==> src/rtl/nes_controller_responder.sv <==
// nes_controller_responder: CD4021-style NES/SNES pad emulator; latches a button word, shifts it out LSB first.
// Optional turbo on buttons A/B is compiled in when NES_TURBO_EN is defined.
module nes_controller_responder #(
    parameter int   NUM_BITS     = 8,
    parameter int   SYNC_STAGES  = 2,
    parameter logic TAIL_LEVEL   = 1'b1
`ifdef NES_TURBO_EN
    ,
    parameter int   TURBO_PERIOD = 4
`endif
) (
    input  logic                clk,
    input  logic                rst_n,
    input  logic [NUM_BITS-1:0] buttons,
    input  logic                nes_latch,
    input  logic                nes_clk,
`ifdef NES_TURBO_EN
    input  logic [1:0]          turbo_mask,
`endif
    output logic                nes_data,
    output logic                busy,
    output logic                poll_done
);

    localparam int CW = $clog2(NUM_BITS + 1);

    localparam logic [1:0] S_IDLE  = 2'd0;
    localparam logic [1:0] S_LOAD  = 2'd1;
    localparam logic [1:0] S_SHIFT = 2'd2;
    localparam logic [1:0] S_DONE  = 2'd3;

    logic [SYNC_STAGES-1:0] latch_sync;
    logic [SYNC_STAGES-1:0] clk_sync;
    logic                   latch_d;
    logic                   clk_d;
    logic                   latch_s;
    logic                   clk_s;
    logic                   latch_fall;
    logic                   clk_rise;

    logic [1:0]             state;
    logic [NUM_BITS-1:0]    shift_reg;
    logic [NUM_BITS-1:0]    shifted;
    logic [NUM_BITS-1:0]    eff_buttons;
    logic [CW-1:0]          count;

    // Both host lines are asynchronous to clk; the extra flop after each chain feeds edge detection.
    always_ff @(posedge clk or negedge rst_n) begin
        if (!rst_n) begin
            latch_sync <= '0;
            clk_sync   <= '0;
            latch_d    <= 1'b0;
            clk_d      <= 1'b0;
        end else begin
            // NOTE: non-blocking assignments make every stage sample the previous stage's old value.
            latch_sync <= {latch_sync[SYNC_STAGES-2:0], nes_latch};
            clk_sync   <= {clk_sync[SYNC_STAGES-2:0], nes_clk};
            latch_d    <= latch_s;
            clk_d      <= clk_s;
        end
    end

    assign latch_s    = latch_sync[SYNC_STAGES-1];
    assign clk_s      = clk_sync[SYNC_STAGES-1];
    assign latch_fall = latch_d & ~latch_s;
    assign clk_rise   = clk_s & ~clk_d;

`ifdef NES_TURBO_EN
    localparam int PW = $clog2(2 * TURBO_PERIOD);

    logic [PW-1:0] poll_cnt;
    logic          turbo_on;

    always_ff @(posedge clk or negedge rst_n) begin
        if (!rst_n) begin
            poll_cnt <= '0;
        end else if (latch_fall) begin
            poll_cnt <= (poll_cnt == PW'(2 * TURBO_PERIOD - 1)) ? '0 : poll_cnt + PW'(1);
        end
    end

    assign turbo_on = (poll_cnt < PW'(TURBO_PERIOD));

    // Turbo-masked A/B are forced released during the second half of each turbo cycle.
    always_comb begin
        eff_buttons    = buttons;
        eff_buttons[0] = buttons[0] & (turbo_on | ~turbo_mask[0]);
        eff_buttons[1] = buttons[1] & (turbo_on | ~turbo_mask[1]);
    end
`else
    assign eff_buttons = buttons;
`endif

    assign shifted = shift_reg >> 1;

    always_ff @(posedge clk or negedge rst_n) begin
        if (!rst_n) begin
            state     <= S_IDLE;
            shift_reg <= '0;
            count     <= '0;
            nes_data  <= TAIL_LEVEL;
            poll_done <= 1'b0;
        end else begin
            poll_done <= 1'b0;
            // A high latch always wins: it aborts any poll and discards a coincident clock edge.
            if (latch_s) begin
                state     <= S_LOAD;
                shift_reg <= eff_buttons;
                count     <= '0;
                nes_data  <= ~eff_buttons[0];
            end else begin
                case (state)
                    S_LOAD: begin
                        if (latch_fall) begin
                            state <= S_SHIFT;
                            count <= '0;
                        end
                    end
                    S_SHIFT: begin
                        if (clk_rise) begin
                            shift_reg <= shifted;
                            if (count == CW'(NUM_BITS - 1)) begin
                                state     <= S_DONE;
                                count     <= CW'(NUM_BITS);
                                nes_data  <= TAIL_LEVEL;
                                poll_done <= 1'b1;
                            end else begin
                                count    <= count + CW'(1);
                                nes_data <= ~shifted[0];
                            end
                        end
                    end
                    default: begin
                        nes_data <= TAIL_LEVEL;
                    end
                endcase
            end
        end
    end

    assign busy = (state == S_LOAD) || (state == S_SHIFT);

endmodule

==> config.mk <==
export PLATFORM = ihp-sg13g2
export DESIGN_NAME = nes_controller_responder
export DESIGN_NICKNAME = d
export VERILOG_FILES = /design/src/rtl/nes_controller_responder.sv
export SDC_FILE = /design/constraint.sdc
export NUM_CORES = 1
export LEC_CHECK = 0
export ABC_AREA = 1
export BUFFER_PORTS_ARGS = -buffer_cell sg13g2_buf_2
export CORE_MARGIN = 30
export CORE_UTILIZATION = 45
export DETAILED_ROUTE_END_ITERATION = 8
export PLACE_DENSITY = 0.78
export SYNTH_ARGS = -nofsm -noshare
export SYNTH_HDL_FRONTEND = slang
export SYNTH_SLANG_ARGS = --single-unit
==> constraint.sdc <==
create_clock -name clk -period 2.9 [get_ports clk]
set_clock_uncertainty 0.2 [all_clocks]
set_input_delay 0.58 -clock clk [delete_from_list [all_inputs] [get_ports clk]]
set_output_delay 0.58 -clock clk [all_outputs]
set_load 0.005 [all_outputs]
==> results of run 1 <==
[final cells by class]
type                       count  share of cell area [%]
clock inverter                 3                   0.829
sequential                    21                    52.3
inverter                      15                    4.15
timing repair buffer          20                    8.66
multi-input combinational     73                    31.8
clock buffer                   5                    2.30
[power groups by stage]
stage,Combinational [W],Sequential [W],Clock (W)
final,0.000102,0.000457,0.0000971
after global routing,0.000116,0.000459,0.000114
after CTS,0.000104,0.000456,0.000102
after detailed placement,0.000103,0.000463,0
after global placement,0.0000964,0.000461,0
after floorplan,0.0000749,0.000458,0
[Yosys cell counts]
master | count | area share [%]
nand2_2 | 1 | 0.60
xor2_1 | 1 | 0.80
nor2_1 | 5 | 2.0
dfrbpq_1 | 21 | 57
buf_8 | 3 | 3.9
inv_1 | 15 | 4.5
o21ai_1 | 13 | 6.5
nor3_2 | 2 | 1.8
xnor2_1 | 1 | 0.80
nand3_1 | 9 | 4.5
a21oi_1 | 3 | 1.5
buf_1 | 1 | 0.40
nor2b_1 | 1 | 0.50
nand2b_1 | 5 | 2.5
nor3_1 | 2 | 1.0
nand2_1 | 30 | 12
[logic make-up (layout without fill, tap and decap cells)]
family | count (synthesis) | in the layout | share of synthesized area [%]
buf+inv | 19 | 43 | 8.80
simple gates | 55 | 55 | 24.9
compound gates | 16 | 16 | 8.00
xor+xnor | 2 | 2 | 1.60
flops | 21 | 21 | 56.7
[per-layer routing]
| layer | GRT usage, % | part of all wire, % |
|---|---|---|
| Metal2 | 7.29 | 53 |
| Metal3 | 4.58 | 44 |
| Metal4 | 0 | 3.0 |
| Metal5 | 0 | 0 |
[worst register-to-register path, delay by kind of cell (launching register included)]
kind                   cells  stage delay, ps
AOI/OAI and AO/OA          1              50
buffers and inverters      2             250
DFF                        1             220
and+or+nand+nor            4             420
[through the flow]
step	util (%)	std cells	setup slack (ps)
floorplan	-	113	1720
global placement	50.1	129	1590
detailed placement	50.1	129	1570
CTS	51.8	137	1350
global route	51.8	137	1290
finish	51.8	137	1360
[worst paths after layout]
| path | from | endpoint |
|---|---|---|
| setup / recovery | state[1] | busy |
| hold / removal | clk_sync[0] | clk_sync[1] |
| setup reg to reg | state[1] | shift_reg[4] |
| hold reg to reg | clk_sync[0] | clk_sync[1] |
| max in group asynchronous | rst_n | count[1] |
| min in group asynchronous | rst_n | state[0] |
==> results by stage, run 1 <==
Status:
- The run finished, with violations left.
- The checks that failed: negative hold slack.

Worst setup path:
- Across all register-to-register paths, the minimum setup slack is 1650 ps.
- The path length in cells of the critical path is 5.
- In this run the worst path has a maximum fanout of 3.
- The number of cells on the worst reg-to-reg path is 7.
- The type of the worst setup path is register to primary output.
- The cell with the largest stage delay on the worst path is dfrbpq_1.
- The delay of the slowest critical-path stage is 220 ps.
- The kind of end point of the critical path is a primary output.
- The family of cells with the greatest summed delay on the critical path is flip-flops.
- Counting stages on the worst path, the most repeated cell is inv_1.
- Data on the critical path is required at its endpoint by 2120 ps.
- The signal on the critical path passes through inv_1 -> nor2_1 -> inv_1 -> nand2b_1 -> buf_2.
- Data arrives at the worst endpoint at 760 ps.
- The worst setup path is launched from a register.
- The combined buffer and inverter count along the critical path is 3.

Route:
- In this run, the number of DRC markers left after iteration 0 of detailed routing was 102.
- The number of vias after detailed routing is 775.
- In the detailed route, the total length drawn on Metal3 is 1.31 mm.
- The count of TritonRoute iterations in the first routing pass is 4.
- The DRC violations left is 0.
- Using the TritonRoute via totals, the vias-per-cell ratio works out to 5.66.
- The number of nets with antenna violations after detailed routing is 0.
- Wire segments on Metal4 add up to 91 um in the final route.
- After detailed routing, the average wire length per cell comes to 21.8 um.
- The final wirelength is 2.99 mm.
- The detailed router put a total of 1.59 mm of wire on Metal2.

Power and ir drop:
- For this design the ratio of total power to cell area is 333 mW/mm^2.
- The share of total power dissipated in sequential elements is 69.6%.
- In this run the static leakage power is 123 nW.
- Of the total power, combinational logic draws 15.6%.
- Power comes to 0.000656 W.
- The clock network fraction of design power is 14.8%.
- The net switching power is 0.000137 W.
- Across the VDD grid, the largest voltage drop is 3010 uV.
- Of the total power, the share spent switching nets is 20.8%.
- The internal portion of the total power is 0.000519 W.

Synthesis:
- The number of nets handed over by synthesis was 125.
- After synthesis, the netlist uses 16 different library cells.
- The average size of a mapped cell is 16.1 um^2.
- After synthesis the netlist holds a flip-flop and latch count of 21.
- The number of instances in the synthesized netlist is 113.
- The number of warnings printed during yosys synthesis is 1.
- Of the synthesized area, sequential elements account for 56.7%.
- The synthesized netlist occupies a cell area of 0.00181 mm^2.

Clocking:
- The cts-stage hold buffer count is 0.
- The clock passes through at most 2 buffers.
- The depth of the CTS H-tree is 2.
- The clock root buffer is buf_2.
- TritonCTS built the clock tree.
- The number of instances resized during post-cts repair is 0.
- CTS saw 21 sinks.
- At the later pin of the worst-skew pair, clock insertion delay measures 190 ps.
- The clock-pin slew on the worst setup and hold paths is 60 ps.
- The number of buffers created by CTS is 5.
- Once the clock tree was built, the setup fixing pass inserted 0 buffers.

Final layout:
- The register with the most flip-flops in the layout has 7 of them.
- The combined flip-flop and latch cell area is 0.00103 mm^2.
- After filler insertion, the fill cell instance count of the layout stands at 221.
- The most frequent standard cell in the layout excluding fill and tap cells is nand2_1.
- Leaving out fill and tap cells, the most frequent cells in the layout are 30 x nand2_1, 21 x dfrbpq_1, 19 x buf_2.
- The repair_antennas step left the layout with diodes totalling 0.
- The final layout net count is 148.
- The fraction of layout instances using a drive strength above 1 is 16.1%.
- The area growth from synthesis to layout is 8.50%.
- The post-route cell area is 0.00197 mm^2.
- The area taken by multi-input logic gates is 626 um^2.

STA:
- The count of endpoints failing setup in the final report is 0.
- The max-slew headroom at the worst pin is 89.3%.
- The count of endpoints failing hold in the final timing report was 1.
- The final cycle utilization of the critical path is 53.0%.
- After routing, the total negative slack on setup checks comes to 0 ps.
- The final critical path time including I/O delays and setup is 1540 ps.
- Hold timing on the final database bottoms out at a slack of -1.59 ps.
- The count of pins over their slew limit is 0.
- Setup repair after global routing left no endpoint under its margin.
- The fmax is 650 MHz.
- The transition at the pin with the smallest max-transition slack is 268 ps.
- The max-fanout violation count came to 0.

Floorplanning:
- The die outline area is 0.0153 mm^2.
- The number of primary I/O pins is 15.
- The die outline width is 124 um.
- The height of the chip is 124 um.
- The row count is 16.
- The core region is 0.00380 mm^2.
- For this configuration, the core starts out at a cell density of 47.7%.
- The number of tap cells added at floorplan is 0.

Hold path:
- The classification of the worst-slack hold path is register to register.
- The number of cells traversed by the worst hold path is 0.

Global route:
- Across every metal layer, demand over resource in global routing totals 2.89%.
- After global routing the overflow that remains totals 0.
- The largest net degree at the start of global routing is 9.
- The global-route wire length before repair is 4.78 mm.
- The number of antenna violations at the first check in global routing is 0.
- The via count of the first global-routing pass came to 816.

Flow run:
- The max-capacitance violation count is 0.

Place:
- The placed instances occupy a cell area of 0.00191 mm^2.
- Routability-driven placement finished with a final weighted congestion of 0.497.
- The sum of net half-perimeters after detailed placement is 2.43 mm.
- Input and output buffers added on the ports amount to 14.
Note: power is estimated with default switching activity, not from simulation.
==> run 2: changes to the inputs <==
Settings changed: ABC_AREA 1 to 0, CORE_AREA from default to 30 30 93 96, CORE_MARGIN 30 to default, CORE_UTILIZATION 45 to default, DIE_AREA from default to 0 0 123 126, PLACE_DENSITY 0.78 to 0.75.
Clock period 2.9 ns to 1.5 ns, I/O delays scaled along.
==> run 2 against run 1 <==
  * The run now ends clean
  * Global-route usage decreased by 0.47 points
  * Sequential share of layout area increased by 2.3 points
  * Sequential power grew 74%
  * Final cell count is 26% lower
  * Register-to-register slack got worse by 1400 ps
  * Synthesized cell count down 33%
  * Combinational power shrank 16%
  * Critical path depth fell by 2
  * Worst hold slack better by 2.2 ps
  * Power rose by 64%
  * Critical endpoint unchanged
  * Largest power group unchanged
==> results by stage, run 2 <==
Worst setup path:
- The delay of the slowest critical-path stage is 220 ps.
- The critical path goes through nand2b_2 -> nand2_1 -> buf_2.
- Of all nets on the critical path, the largest fanout is 8.
- STA classifies the critical path endpoint as a primary output.
- The critical path is of the register to primary output type.
- The cell with the largest stage delay on the worst path is dfrbpq_1.
- The combined buffer and inverter count along the critical path is 1.
- STA puts the critical path data required time at 1000 ps.
- The critical path startpoint category is a register.
- For the worst setup path, the data arrival time is 770 ps.
- The family of cells with the greatest summed delay on the critical path is simple AND/OR/NAND/NOR gates.

STA:
- The count of endpoints failing setup in the final report is 0.
- The final critical path time including I/O delays and setup is 1270 ps.
- The transition at the pin with the smallest max-transition slack is 362 ps.
- Setup repair after global routing left no endpoint under its margin.
- The max-fanout violation count is 0.
- The total negative slack for setup checks is 0 ps.
- Derived from the worst setup path, the maximum achievable clock frequency is 789 MHz.
- The worst hold slack is 0.603 ps.
- Of the available clock period, the critical path in the final layout requires 84.5%.
- The count of pins over their slew limit is 0.
- Headroom to the max-slew limit came out at 85.5%.
- The count of endpoints failing hold in the final timing report was 0.

Synthesis:
- The number of instances in the synthesized netlist is 76.
- Sorting the synthesized cells by how often they occur yields 21 x dfrbpq_1, 12 x mux2_1, 8 x o21ai_1.
- After synthesis the cells add up to 0.00165 mm^2.
- The number of different library cells used by synthesis comes to 21.
- For this run, the number of Yosys warnings is 1.
- After synthesis, the cell types taking the most area are dfrbpq_1 62%, mux2_1 13%, o21ai_1 4.4%.
- A synthesized cell averages 21.7 um^2.
- Of the synthesized area, sequential elements account for 62.4%.
- After synthesis, the largest area contributor takes up 62.4% of total cell area.
- Among all cell types in the netlist, the one instantiated most often is dfrbpq_1.
- Counting every net in the synthesized netlist gives 88.
- After synthesis the netlist holds a flip-flop and latch count of 21.
- The biggest area contributor in the post-synthesis netlist is dfrbpq_1.
- The most common flop cell mapped by yosys is dfrbpq_1.

Route:
- The detail route stage leaves a number of antenna-violating nets equal to 0.
- The count of TritonRoute iterations in the first routing pass is 4.
- The number of vias after detailed routing is 587.
- The final layout contains routed wiring with a total length of 2.52 mm.
- In this run, the number of DRC markers left after iteration 0 of detailed routing was 29.
- The DRC violations left is 0.
- Dividing the detail-routed wire length by the instance count gives 24.7 um.
- Using the TritonRoute via totals, the vias-per-cell ratio works out to 5.75.

Clocking:
- The depth of the CTS H-tree is 2.
- The clock-pin slew on the worst setup and hold paths is 60 ps.
- The number of sinks driven by the clock tree is 21.
- The number of buffers created by CTS is 5.
- TritonCTS built the clock tree.
- The tree is rooted in a buf_2.
- After clock tree synthesis, the repair step resized 0 gates.
- The buffer depth of the longest clock path is 2.
- The later pin in the worst-skew pair is clocked with a latency of 190 ps.

Global route:
- The via count of the first global-routing pass was 648.
- The global routing usage summed across all routing layers is 2.42%.
- The number of antenna violations at the first check in global routing is 0.
- The first global-routing pass estimated 3.92 mm of wire.
- Entering global routing, the biggest net connects 9 pins.
- The residual overflow from global routing is 0.

Final layout:
- Cells fill 47.0% of the core in the end.
- Relative to the synthesized area, the layout overhead comes to 14.3%.
- Leaving out fill and tap cells, the most frequent cell in the layout is dfrbpq_1.
- The post-route netlist has 22.5% of its cells at a drive strength greater than 1.
- The flip-flop count of the largest register after layout is 7.
- The top cell types in the final layout, fill and taps aside, are 21 x dfrbpq_1, 19 x buf_2, 12 x mux2_1.
- Once layout is complete, the cells apart from fillers number 102.
- The number of antenna cells inserted is 0.
- The net count of the finished layout is 113.

Place:
- Once placement completed, the tool counted placed cells totaling 92.
- After legalization and detailed placement, the total HPWL measured 1.92 mm.
- At the end of routability-driven placement, the weighted congestion stood at 0.490.
- Input and output buffers added on the ports amount to 14.

Floorplanning:
- The die covers 0.0155 mm^2.
- 15 I/O pins were placed.
- In this run the horizontal extent of the chip is 123 um.
- For this floorplan the total number of well-tap instances is 0.
- The row count is 17.
- The core region is 0.00401 mm^2.
- For this configuration, the core starts out at a cell density of 41.1%.
- The die is 126 um tall.

Power and ir drop:
- The worst ir drop on vdd is 4550 uV.
- The total power consumption of the routed design is 0.00108 W.
- The cell leakage power is 143 nW.
- Dividing total power by cell area gives a power density of 571 mW/mm^2.

Hold path:
- The classification of the worst-slack hold path is register to register.

Status:
- The run finished with clean final reports.

Flow run:
- The max-capacitance violation count is 0.
==> run 2: final cells by class <==
cell class              instances  area (um^2)
clock inverters                 3         16.3
multi-input cells              51          595
inverters                       2         10.9
repair buffers                 20          189
flip-flops and latches         21         1030
fillers                       230         2120
clock buffers                   5         45.4
==> run 2: logic make-up after synthesis <==
family,share of synthesized area (%)
simple gates,13.6
flops,62.4
compound gates,8.03
mux,14.4
buf+inv,1.54
==> run 2: where the power goes <==
| part | total [W] | switching (W) | internal [W] |
|---|---|---|---|
| Combinational | 0.0000856 | 0.0000374 | 0.0000483 |
| Sequential | 0.000796 | 0.0000138 | 0.000782 |
| Clock | 0.000195 | 0.000122 | 0.0000727 |
| Total | 0.00108 | 0.000173 | 0.000903 |
==> run 2: path summary, 6_finish.rpt <==
| path | start | endpoint | slack (ps) | cells after the start |
|---|---|---|---|---|
| max | state[0] | busy | 230 | 3 |
| min | latch_sync[0] | latch_sync[1] | 0.6 | 0 |
| max reg2reg | state[0] | shift_reg[4] | 260 | 4 |
| min reg2reg | latch_sync[0] | latch_sync[1] | 0.6 | 0 |
| max in group asynchronous | rst_n | nes_data | 670 | 2 |
| min in group asynchronous | rst_n | state[0] | 130 | 1 |
==> run 2: per-layer routing <==
layer	vias to the layer above	routed length, um	track usage [%]
Metal3	6	1070	3.78
Metal2	251	1420	6.21
Metal1	330	-	-
Metal4	0	28	0
Metal5	-	0	0
==> run 2: metrics by stage <==
step	worst slack [ps]	area, um^2
global route	147	1890
finish	232	1890
global placement	305	1790
CTS	219	1890
detailed placement	278	1790
floorplan	381	1650
==> run 2: timing repair <==
| action | 4_1_cts | 5_1_grt |
|---|---|---|
| hold endpoints to repair | 2 | 0 |
| setup buffers | 0 | 0 |
| hold buffers | 2 | 0 |
